`config.mk`:
```
export PLATFORM = asap7
export DESIGN_NAME = mips_pc_unit_flat
export DESIGN_NICKNAME = d
export VERILOG_FILES = /design/src/rtl/mips_pc_if.sv /design/src/rtl/mips_pc_unit.sv /design/src/flat_wrapper.sv
export SDC_FILE = /design/constraint.sdc
export NUM_CORES = 1
export LEC_CHECK = 0
export BUFFER_PORTS_ARGS = -buffer_cell BUFx4_ASAP7_75t_R
export CAP_MARGIN = 10
export CELL_PAD_IN_SITES_DETAIL_PLACEMENT = 1
export CELL_PAD_IN_SITES_GLOBAL_PLACEMENT = 1
export CORE_ASPECT_RATIO = 0.7
export CORE_MARGIN = 1
export CORE_UTILIZATION = 42
export CORNER = BC
export CTS_BUF_LIST = BUFx8_ASAP7_75t_R
export CTS_CLUSTER_SIZE = 25
export DETAILED_ROUTE_END_ITERATION = 12
export GPL_TIMING_DRIVEN = 0
export PLACE_DENSITY_LB_ADDON = 0.15
export SLEW_MARGIN = 40
export SYNTH_ARGS = -nofsm -noshare
export SYNTH_HDL_FRONTEND = slang
export SYNTH_SLANG_ARGS = --single-unit
```
`constraint.sdc`:
```
# times in ps, capacitances in fF
create_clock -name clk -period 370 [get_ports clk]
set_input_delay 0 -clock clk [delete_from_list [all_inputs] [get_ports clk]]
set_output_delay 0 -clock clk [all_outputs]
set_load 0.5 [all_outputs]
```
`src/rtl/mips_pc_if.sv`:
```
// Control-flow bundle between the decode/ALU side and the program-counter unit.
// The decode side (master) drives decisions; the PC unit (slave) returns fetch state.
interface mips_pc_if;
  logic        clk_enable;
  logic        branch_taken;
  logic [15:0] branch_offset;
  logic        jump;
  logic [25:0] jump_index;
  logic        jump_reg;
  logic [31:0] reg_target;
  logic [31:0] instr_address;
  logic [31:0] link_address;
  logic        delay_slot;
  logic        active;
  logic        addr_error;

  modport master (
    output clk_enable,
    output branch_taken,
    output branch_offset,
    output jump,
    output jump_index,
    output jump_reg,
    output reg_target,
    input  instr_address,
    input  link_address,
    input  delay_slot,
    input  active,
    input  addr_error
  );

  modport slave (
    input  clk_enable,
    input  branch_taken,
    input  branch_offset,
    input  jump,
    input  jump_index,
    input  jump_reg,
    input  reg_target,
    output instr_address,
    output link_address,
    output delay_slot,
    output active,
    output addr_error
  );
endinterface

```
`src/rtl/mips_pc_unit.sv`:
```
// Program counter and control-flow stage: reset vector, sequential fetch, one-slot
// branch delay, branch/jump/jump-register targets and halt when fetch reaches HALT_ADDRESS.
module mips_pc_unit #(
  parameter logic [31:0] RESET_VECTOR = 32'hBFC00000,
  parameter logic [31:0] HALT_ADDRESS = 32'h00000000
) (
  input logic     clk,
  input logic     reset,
  mips_pc_if.slave pc_if
);

  typedef enum logic {
    S_SEQ  = 1'b0,
    S_SLOT = 1'b1
  } state_t;

  state_t      state_p0, state_nxt;
  logic [31:0] pc_p0, pc_nxt;
  logic [31:0] target_p0, target_nxt;
  logic        active_p0, active_nxt;
  logic        addr_err_p0, addr_err_nxt;

  logic        step;
  logic        ctrl_req;
  logic [31:0] pc_seq;
  logic [31:0] ctrl_target;

  function automatic logic [31:0] branch_tgt(input logic [31:0] pc, input logic [15:0] off);
    logic signed [31:0] disp;
    disp = {{14{off[15]}}, off, 2'b00};
    return pc + 32'd4 + $unsigned(disp);
  endfunction

  // J/JAL keeps the 256 MB region of the delay-slot instruction, not of the jump itself.
  function automatic logic [31:0] jump_tgt(input logic [31:0] pc, input logic [25:0] idx);
    logic [31:0] seq;
    seq = pc + 32'd4;
    return {seq[31:28], idx, 2'b00};
  endfunction

  function automatic logic [31:0] reg_tgt(input logic [31:0] rt);
    return {rt[31:2], 2'b00};
  endfunction

  function automatic logic reg_misaligned(input logic [31:0] rt);
    return |rt[1:0];
  endfunction

  assign step     = pc_if.clk_enable && active_p0;
  assign ctrl_req = pc_if.jump_reg || pc_if.jump || pc_if.branch_taken;
  assign pc_seq   = pc_p0 + 32'd4;

  always_comb begin
    ctrl_target = branch_tgt(pc_p0, pc_if.branch_offset);
    if (pc_if.jump_reg) begin
      ctrl_target = reg_tgt(pc_if.reg_target);
    end else if (pc_if.jump) begin
      ctrl_target = jump_tgt(pc_p0, pc_if.jump_index);
    end
  end

  always_comb begin
    state_nxt    = state_p0;
    pc_nxt       = pc_p0;
    target_nxt   = target_p0;
    active_nxt   = active_p0;
    addr_err_nxt = addr_err_p0;
    if (step) begin
      addr_err_nxt = 1'b0;
      case (state_p0)
        S_SEQ: begin
          pc_nxt = pc_seq;
          if (ctrl_req) begin
            state_nxt    = S_SLOT;
            target_nxt   = ctrl_target;
            addr_err_nxt = pc_if.jump_reg && reg_misaligned(pc_if.reg_target);
          end
        end
        S_SLOT: begin
          // Whatever the delay-slot instruction asks for is dropped.
          pc_nxt    = target_p0;
          state_nxt = S_SEQ;
        end
        default: begin
          pc_nxt    = pc_seq;
          state_nxt = S_SEQ;
        end
      endcase
      if (pc_nxt == HALT_ADDRESS) begin
        active_nxt = 1'b0;
      end
    end
  end

  // State register: everything freezes while disabled or halted.
  always_ff @(posedge clk or posedge reset) begin
    if (reset) begin
      state_p0    <= S_SEQ;
      pc_p0       <= RESET_VECTOR;
      target_p0   <= 32'h0;
      active_p0   <= 1'b1;
      addr_err_p0 <= 1'b0;
    end else begin
      state_p0    <= state_nxt;
      pc_p0       <= pc_nxt;
      target_p0   <= target_nxt;
      active_p0   <= active_nxt;
      addr_err_p0 <= addr_err_nxt;
    end
  end

  assign pc_if.instr_address = pc_p0;
  assign pc_if.link_address  = pc_p0 + 32'd8;
  assign pc_if.delay_slot    = (state_p0 == S_SLOT);
  assign pc_if.active        = active_p0;
  assign pc_if.addr_error    = addr_err_p0;

endmodule

```
`src/flat_wrapper.sv`:
```
// flat-port wrapper written by rule: the top's interface ports become plain ports
module mips_pc_unit_flat 
#(
  parameter logic [31:0] RESET_VECTOR = 32'hBFC00000,
  parameter logic [31:0] HALT_ADDRESS = 32'h00000000
)
  (clk, reset, pc_if_clk_enable, pc_if_branch_taken, pc_if_branch_offset, pc_if_jump, pc_if_jump_index, pc_if_jump_reg, pc_if_reg_target, pc_if_instr_address, pc_if_link_address, pc_if_delay_slot, pc_if_active, pc_if_addr_error);
  mips_pc_if pc_if_i ();
  input logic clk;
  input logic reset;
  input wire logic [$bits(pc_if_i.clk_enable)-1:0] pc_if_clk_enable;
  input wire logic [$bits(pc_if_i.branch_taken)-1:0] pc_if_branch_taken;
  input wire logic [$bits(pc_if_i.branch_offset)-1:0] pc_if_branch_offset;
  input wire logic [$bits(pc_if_i.jump)-1:0] pc_if_jump;
  input wire logic [$bits(pc_if_i.jump_index)-1:0] pc_if_jump_index;
  input wire logic [$bits(pc_if_i.jump_reg)-1:0] pc_if_jump_reg;
  input wire logic [$bits(pc_if_i.reg_target)-1:0] pc_if_reg_target;
  output wire logic [$bits(pc_if_i.instr_address)-1:0] pc_if_instr_address;
  output wire logic [$bits(pc_if_i.link_address)-1:0] pc_if_link_address;
  output wire logic [$bits(pc_if_i.delay_slot)-1:0] pc_if_delay_slot;
  output wire logic [$bits(pc_if_i.active)-1:0] pc_if_active;
  output wire logic [$bits(pc_if_i.addr_error)-1:0] pc_if_addr_error;
  assign pc_if_i.clk_enable = pc_if_clk_enable;
  assign pc_if_i.branch_taken = pc_if_branch_taken;
  assign pc_if_i.branch_offset = pc_if_branch_offset;
  assign pc_if_i.jump = pc_if_jump;
  assign pc_if_i.jump_index = pc_if_jump_index;
  assign pc_if_i.jump_reg = pc_if_jump_reg;
  assign pc_if_i.reg_target = pc_if_reg_target;
  assign pc_if_instr_address = pc_if_i.instr_address;
  assign pc_if_link_address = pc_if_i.link_address;
  assign pc_if_delay_slot = pc_if_i.delay_slot;
  assign pc_if_active = pc_if_i.active;
  assign pc_if_addr_error = pc_if_i.addr_error;
  mips_pc_unit #(.RESET_VECTOR(RESET_VECTOR), .HALT_ADDRESS(HALT_ADDRESS)) u_core (.clk(clk), .reset(reset), .pc_if(pc_if_i));
endmodule
```
### Word level (Yosys, flattened, before mapping)

Index checks and enable logic that the tools add are counted.

* add/subtract/negate cells: 3
* muxes and demuxes: 8
* bitwise logic cells: 1
* reduce and logical (&&, ||, !) cells: 8

Operators by type and width (count)
* $mux 32: 3
* $pmux 32 s2: 1
* $add 32x3->32 const B: 1
* $add 32x32->32: 1
* $add 32x4->32 const B: 1
* $logic_not 32->1: 1
* $mux 1: 3
* $reduce_and 3->1: 1
* $logic_and 1x1->1: 2
* $logic_or 1x1->1: 2
* $pmux 1 s2: 1
* $reduce_and 2->1: 1
* $reduce_or 2->1: 1
* $not 1->1: 1

* flip-flop bits (word level): 67
* input bits: 80
* output and inout port bits: 67
* logic and storage cells: 25

### Longest topological paths before layout

Gate-level depths: netlist (run 1).

* word-level depth: 5
* mapped depth: 14
* mapped depth without buffers: 12

### Worst setup path before layout (run 1)

Ideal clock, no wire load.

* kind: register to register
* start: register u_core.pc_p0[2], in the netlist u_core.pc_if.instr_address[2]
* end: register u_core.target_p0[27]
* library setup time: 14.7 ps
* data arrival time: 344.2 ps
* required time: 355.3 ps
* setup slack: 11.1 ps
* cell stages (with the launch flop): 14
* path buffers: 1
* period minus slack after synthesis: 358.9 ps
* cells stage by stage: DFFASRHQNx1 -> BUFx2 -> XNOR2x2 -> FAx1 -> FAx1 -> INVx1 -> OAI21x1 -> AO221x1 -> AO211x2 -> AO21x1 -> AOI211x1 -> OA211x2 -> NOR3x1 -> OA31x2

* word-level cells in the longest chain between the ends: 4

RTL lines
* start, declared: line mips_pc_unit.sv:18 `logic [31:0] pc_p0, pc_nxt;`
* start signal, assigned: line mips_pc_unit.sv:105 `pc_p0 <= pc_nxt;`
* $add 32x3->32: line mips_pc_unit.sv:31 `return pc + 32'd4 + $unsigned(disp);`
* $add 32x32->32: line mips_pc_unit.sv:31
* $mux 32: line mips_pc_unit.sv:57 `end else if (pc_if.jump) begin`
* $mux 32: line mips_pc_unit.sv:55 `if (pc_if.jump_reg) begin`
* end signal, assigned: line mips_pc_unit.sv:106 `target_p0 <= target_nxt;`
* end, declared: line mips_pc_unit.sv:19 `logic [31:0] target_p0, target_nxt;`

Every way passes these cells.
A chain may end at the register's enable or synchronous reset.

### Final worst setup path (run 1)

Same ends and word-level chain as after synthesis.

==> results of run 1 <==
==> critical path, stage by stage, from the launching register on <==
cell and delay (ps):
DFFASRHQNx1 55, BUFx3 24, BUFx6f 13, OR5x2 43, OR4x1 31, BUFx3 17, AOI21x1 15, MAJx2 23
AOI211x1 19, AO21x2 29, AOI211x1 21, OA211x2 28, OA21x2 17, OA31x2 20
==> metal layers <==
metal	part of all wire	global-route usage
M4	0.14	0.0490
M7	0	0
M2	0.42	0.383
M3	0.41	0.241
M5	0.024	0.0238
M6	0	0
==> cells in the mapped netlist, drive strengths merged, types with 12 or more instances <==
cell and n:
DFFASRHQN 67, BUF 77, NOR3 12, AND2 51, OR4 33, OR2 37
INV 74, OAI21 31, OA21 53, NAND2 78, OA31 12, OA211 51
OR3 50, AND4 21, AOI21 45, AOI211 15, XNOR2 57, NOR2 34
AND3 32, AO21 66
==> cell type report <==
class                           count  area, um^2
Buffer                             77        6.39
Multi-Input combinational cell    765        87.6
Tap cell                          104        3.03
Timing Repair Buffer              256        24.3
Tie cell                           67        2.93
Clock buffer                        9        1.57
Sequential cell                    67        25.4
Clock inverter                      7       0.831
Inverter                           74        3.27
Fill cell                        2123         130
==> worst max-delay path by stage <==
stage | start | end | slack (ps) | cells past startpoint
finish | u_core.pc_if.instr_address[2]$_DFFE_PP0P_ | u_core.target_p0[27]$_DFFE_PP0P_ | -7 | 13
global route | u_core.pc_if.instr_address[3]$_DFFE_PP0P_ | u_core.target_p0[31]$_DFFE_PP0P_ | -10 | 13
CTS | u_core.pc_if.instr_address[2]$_DFFE_PP0P_ | u_core.target_p0[27]$_DFFE_PP0P_ | -1 | 13
detailed placement | u_core.pc_if.instr_address[2]$_DFFE_PP0P_ | u_core.target_p0[27]$_DFFE_PP0P_ | -43 | 13
global placement | u_core.pc_if.instr_address[2]$_DFFE_PP0P_ | u_core.target_p0[27]$_DFFE_PP0P_ | -42 | 13
floorplan | u_core.pc_if.instr_address[2]$_DFFE_PP0P_ | u_core.target_p0[27]$_DFFE_PP0P_ | 11 | 13
==> sequential cells by signal (all words and copies together), names as in the netlist <==
register	count
u_core.pc_if.instr_address	32
u_core.pc_if.active	1
u_core.target_p0	32
u_core.pc_if.addr_error	1
u_core.pc_if.delay_slot	1
==> per-stage QoR <==
stage	instances	instance area (um^2)	total power (W)	utilization	setup TNS, ps
floorplan	1050	125	0.00166	-	0
global placement	1297	142	0.00204	0.499	-346
detailed placement	1299	143	0.00205	0.501	-330
CTS	1400	153	0.00237	0.536	-0.974
global route	1426	155	0.00250	0.545	-95.8
finish	1426	155	0.00243	0.545	-42.4
==> logic make-up (layout without fill, tap and decap cells) <==
logic type / Yosys count / after routing / synth area share
AO/OA/AOI/OAI: 329 / 329 / 0.337
AND/OR/NAND/NOR: 365 / 365 / 0.285
flip-flops: 67 / 67 / 0.209
adder cells (fa/ha/maj): 7 / 7 / 0.00875
buffers and inverters: 151 / 423 / 0.0760
XOR/XNOR: 64 / 64 / 0.0846
other: 1 / 67 / 0.000359
==> timing repair <==
action	4_1_cts	5_1_grt
endpoints found under the setup margin	23	20
resized for setup	31	9
pin swaps	28	39
gates cloned	1	0
setup buffers	24	25
hold buffers	60	1
endpoints found under the hold margin	98	1
==> power groups by stage <==
stage	sequential [W]	combinational (W)	clock (W)
final	0.000463	0.00172	0.000252
after global routing	0.000467	0.00177	0.000262
after CTS	0.000460	0.00166	0.000252
after detailed placement	0.000466	0.00159	0
after global placement	0.000469	0.00157	0
after floorplan	0.000442	0.00122	0
==> flow_summary.ini, run 1 <==
[sta]
max_freq_mhz = 2660
hold_viol = 0
min_period_ps = 377
hold_ws_ps = 2.06
setup_slack_ps = -6.63
max_slew_margin = 0.764
slew_violations = 0
fin_crit_sh = 1.02
worstMarginPinSlew_ps = 75.6
setup_viol = 10
clock_skew_ps = 2.59
rsz0062_at_grt = true

[synthesis]
async_flop_share = 1.00
netlist_instances = 984
synth_top_area_share = 0.209
ys_seq_area_frac = 0.209
synth.distinct_cells = 51
synth_area_um2 = 122
yosys.area.top_type = DFFASRHQNx1
synth_seq_cells = 67
synth_ff_type = DFFASRHQNx1
yosys-top-cells-area = DFFASRHQNx1 (21%), XNOR2x2 (7.4%), NAND2x1 (5.6%)
yosys_warnings = 1
synth_area_per_cell_um2 = 0.124

[clock_network]
cts_buffer_depth = 2
h-tree-depth = 3
insertion_delay_ps = 43
cts_buffers = 9
cts_sinks = 67
cts_root_buf = BUFx8
clk_pin_slew_ps = 14
cts_tree = done

[worst_setup_path]
r2r_cells = 13
reg2reg_slack_ps = -7
timing.rr.start = u_core.pc_if.instr_address[2]$_DFFE_PP0P_
cp.arrival_ps = 406
cp-start-kind = flop
critPathMaxFanout = 6
path_class = reg -> reg
cp.required_ps = 399
r2r_end = u_core.target_p0[27]$_DFFE_PP0P_
crit_path_end_kind = flop

[detailed_routing]
vias = 11800
wl_m4_um = 609
finalWirelength_um = 4390
drtAntennaViolNets = 0
wl_m3_um = 1810
drc = 0
drtPass1Iterations = 5
drtIter0Drc = 311
wire_per_inst_um = 3.08
wl_m2_um = 1860
via_per_inst = 8.30

[floorplan]
row_count = 52
core_area_um2 = 285
die_w_um = 22.3
initial_core_util = 0.427
die_h_um = 16.2
dieArea_um2 = 363
io_pins = 147

[power]
cellPowerDensity_nw_per_um2 = 15700
p_leak_nw = 96.2
switchingPower_w = 0.00104
p_int_w = 0.00139
combPwrFrac = 0.706
max-vdd-ir-drop_v = 0.00367
seq_power_share = 0.190
swShare = 0.429
p_clk_frac = 0.103

[placement]
port_buffers = 143
preCtsSetupSlack_ps = -43.4
gp_congestion = 0.645
dpl.hpwl_um = 3390

[cells_and_area]
nets = 1399
layout_common_cells = BUFx4 (141), BUFx2 (121), NAND2x1 (78)
drive_above_1_share = 0.501
antenna_cells = 0
final_common_cell = BUFx4
syn2layout_area_growth_pct = 27.7

[global_routing]
grt_pass1_vias = 10200
grt_max_degree = 34
grt-ovfl-total = 0
grt_pass1_wl_um = 6310
track_usage = 0.142

[flow_run]
maxCapViolCount = 0

[outcome]
violations = negative setup slack
run_status = finished with violations

[hold_path]
hp-class = in -> async
Power figures use the tool's default switching activity.
==> run 2: changes to the inputs <==
--- a/config.mk
+++ b/config.mk
@@ -16,7 +16,9 @@
 export CTS_BUF_LIST = BUFx8_ASAP7_75t_R
 export CTS_CLUSTER_SIZE = 25
 export DETAILED_ROUTE_END_ITERATION = 12
+export GPL_ROUTABILITY_DRIVEN = 0
 export GPL_TIMING_DRIVEN = 0
+export MAX_ROUTING_LAYER = M5
 export PLACE_DENSITY_LB_ADDON = 0.15
 export SLEW_MARGIN = 40
 export SYNTH_ARGS = -nofsm -noshare
==> flow_summary.ini, run 2 (synthesized netlist as in run 1, its figures left out) <==
[clock_network]
insertion_delay_ps = 43
cts_buffers = 9
cts_buffer_depth = 2
h-tree-depth = 3
cts_root_buf = BUFx8
cts_tree = done
cts_sinks = 67
clk_pin_slew_ps = 14

[detailed_routing]
via_per_inst = 8.30
drtIter0Drc = 254
vias = 11800
drtAntennaViolNets = 0
drc = 0
finalWirelength_um = 4400
wire_per_inst_um = 3.08
drtPass1Iterations = 5

[worst_setup_path]
r2r_end = u_core.target_p0[29]$_DFFE_PP0P_
timing.rr.start = u_core.pc_if.instr_address[2]$_DFFE_PP0P_
reg2reg_slack_ps = -6
path_class = reg -> reg
cp.arrival_ps = 405
crit_path_end_kind = flop
r2r_cells = 12
critPathMaxFanout = 6
cp-start-kind = flop
cp.required_ps = 399

[cells_and_area]
layout_common_cells = BUFx4 (141), BUFx2 (120), NAND2x1 (78)
final_common_cell = BUFx4
final_area_um2 = 155
nets = 1399
drive_above_1_share = 0.502
syn2layout_area_growth_pct = 27.8
antenna_cells = 0

[sta]
clock_skew_ps = 2.66
slew_violations = 0
fin_crit_sh = 1.02
hold_ws_ps = 0.891
tns_ps = -32.0
hold_viol = 0
min_period_ps = 376
worstMarginPinSlew_ps = 76.8
setup_viol = 10
rsz0062_at_grt = true
setup_slack_ps = -5.63
max_freq_mhz = 2660
max_slew_margin = 0.760

[placement]
port_buffers = 143
dpl.hpwl_um = 3390
preCtsSetupSlack_ps = -43.5
dpl-instance-area_um2 = 143

[floorplan]
initial_core_util = 0.427
die_h_um = 16.2
io_pins = 147
die_w_um = 22.3
row_count = 52
dieArea_um2 = 363
core_area_um2 = 285

[hold_path]
worstHoldPathCells = 5
hp-class = in -> reg
holdPathEnd = u_core.target_p0[10]$_DFFE_PP0P_
min-delay-start = pc_if_reg_target[10]

[global_routing]
grt_pass1_vias = 10200
grt_pass1_wl_um = 6330
grt-ovfl-total = 0
track_usage = 0.185
grt_max_degree = 34

[outcome]
run_status = finished with violations
violations = negative setup slack

[flow_run]
maxCapViolCount = 0

[power]
max-vdd-ir-drop_v = 0.00366
finalPower_w = 0.00244
cellPowerDensity_nw_per_um2 = 15700
p_leak_nw = 96.3
## run 2: changes by cell type in the layout (fill, tap and decap cells not counted)
cell    delta
BUFx6f     +2
AO22x2     +1
AO22x1     -1
BUFx4f     -1
BUFx2      -1
## run 2: routing by layer
| metal | wire [um] | track usage |
|---|---|---|
| M5 | 96 | 0.0219 |
| M2 | 1890 | 0.388 |
| M6 | 0 | - |
| M3 | 1820 | 0.244 |
| M4 | 591 | 0.0440 |
| M7 | 0 | - |
## run 2: area by class of cell
cell class,instances,area [um^2]
Fill cell,2111,130
Multi-Input combinational cell,765,87.6
Sequential cell,67,25.4
Timing Repair Buffer,256,24.4
Buffer,77,6.39
Inverter,74,3.27
Tap cell,104,3.03
Tie cell,67,2.93
Clock buffer,9,1.57
Clock inverter,7,0.831
## run 2: through the flow
stage | instances | util
5_1_grt | 1426 | 0.545
6_report | 1426 | 0.545
3_3_place_gp | 1297 | 0.499
4_1_cts | 1403 | 0.537
3_5_place_dp | 1299 | 0.501
2_1_floorplan | 1050 | -
## run 2: worst max-delay path: stages, from the launching register on
cell         delay, ps
DFFASRHQNx1         56
BUFx3               24
OR3x2               35
BUFx6f              21
OR5x1               34
AO32x2              34
XNOR2x2             24
AND3x1              22
AND4x1              29
AO211x2             26
AND3x1              21
OR4x1               14
AND3x1              17
## run 2: report_power, final
group	internal, W	switching (W)	total (W)
combinational	0.000903	0.000824	0.00173
clock	0.000122	0.000129	0.000251
sequential	0.000371	0.0000923	0.000463
total	0.00140	0.00105	0.00244
## run 2: what timing repair did
item | in CTS | in global routing
endpoints found under the hold margin | 98 | 0
setup endpoints to repair | 23 | 21
pin swaps | 29 | 51
setup buffers | 27 | 23
gates cloned | 1 | 0
hold buffers | 60 | 0
resized for setup | 32 | 10
## run 2: how the worst max path moves through the flow
stage                                                    startpoint                          endpoint  slack [ps]
after floorplan           u_core.pc_if.instr_address[2]$_DFFE_PP0P_  u_core.target_p0[27]$_DFFE_PP0P_          11
after global placement    u_core.pc_if.instr_address[2]$_DFFE_PP0P_  u_core.target_p0[27]$_DFFE_PP0P_         -42
after detailed placement  u_core.pc_if.instr_address[2]$_DFFE_PP0P_  u_core.target_p0[27]$_DFFE_PP0P_         -44
after CTS                 u_core.pc_if.instr_address[2]$_DFFE_PP0P_  u_core.target_p0[29]$_DFFE_PP0P_        0.05
after global routing      u_core.pc_if.instr_address[3]$_DFFE_PP0P_  u_core.target_p0[31]$_DFFE_PP0P_         -10
final                     u_core.pc_if.instr_address[2]$_DFFE_PP0P_  u_core.target_p0[29]$_DFFE_PP0P_          -6
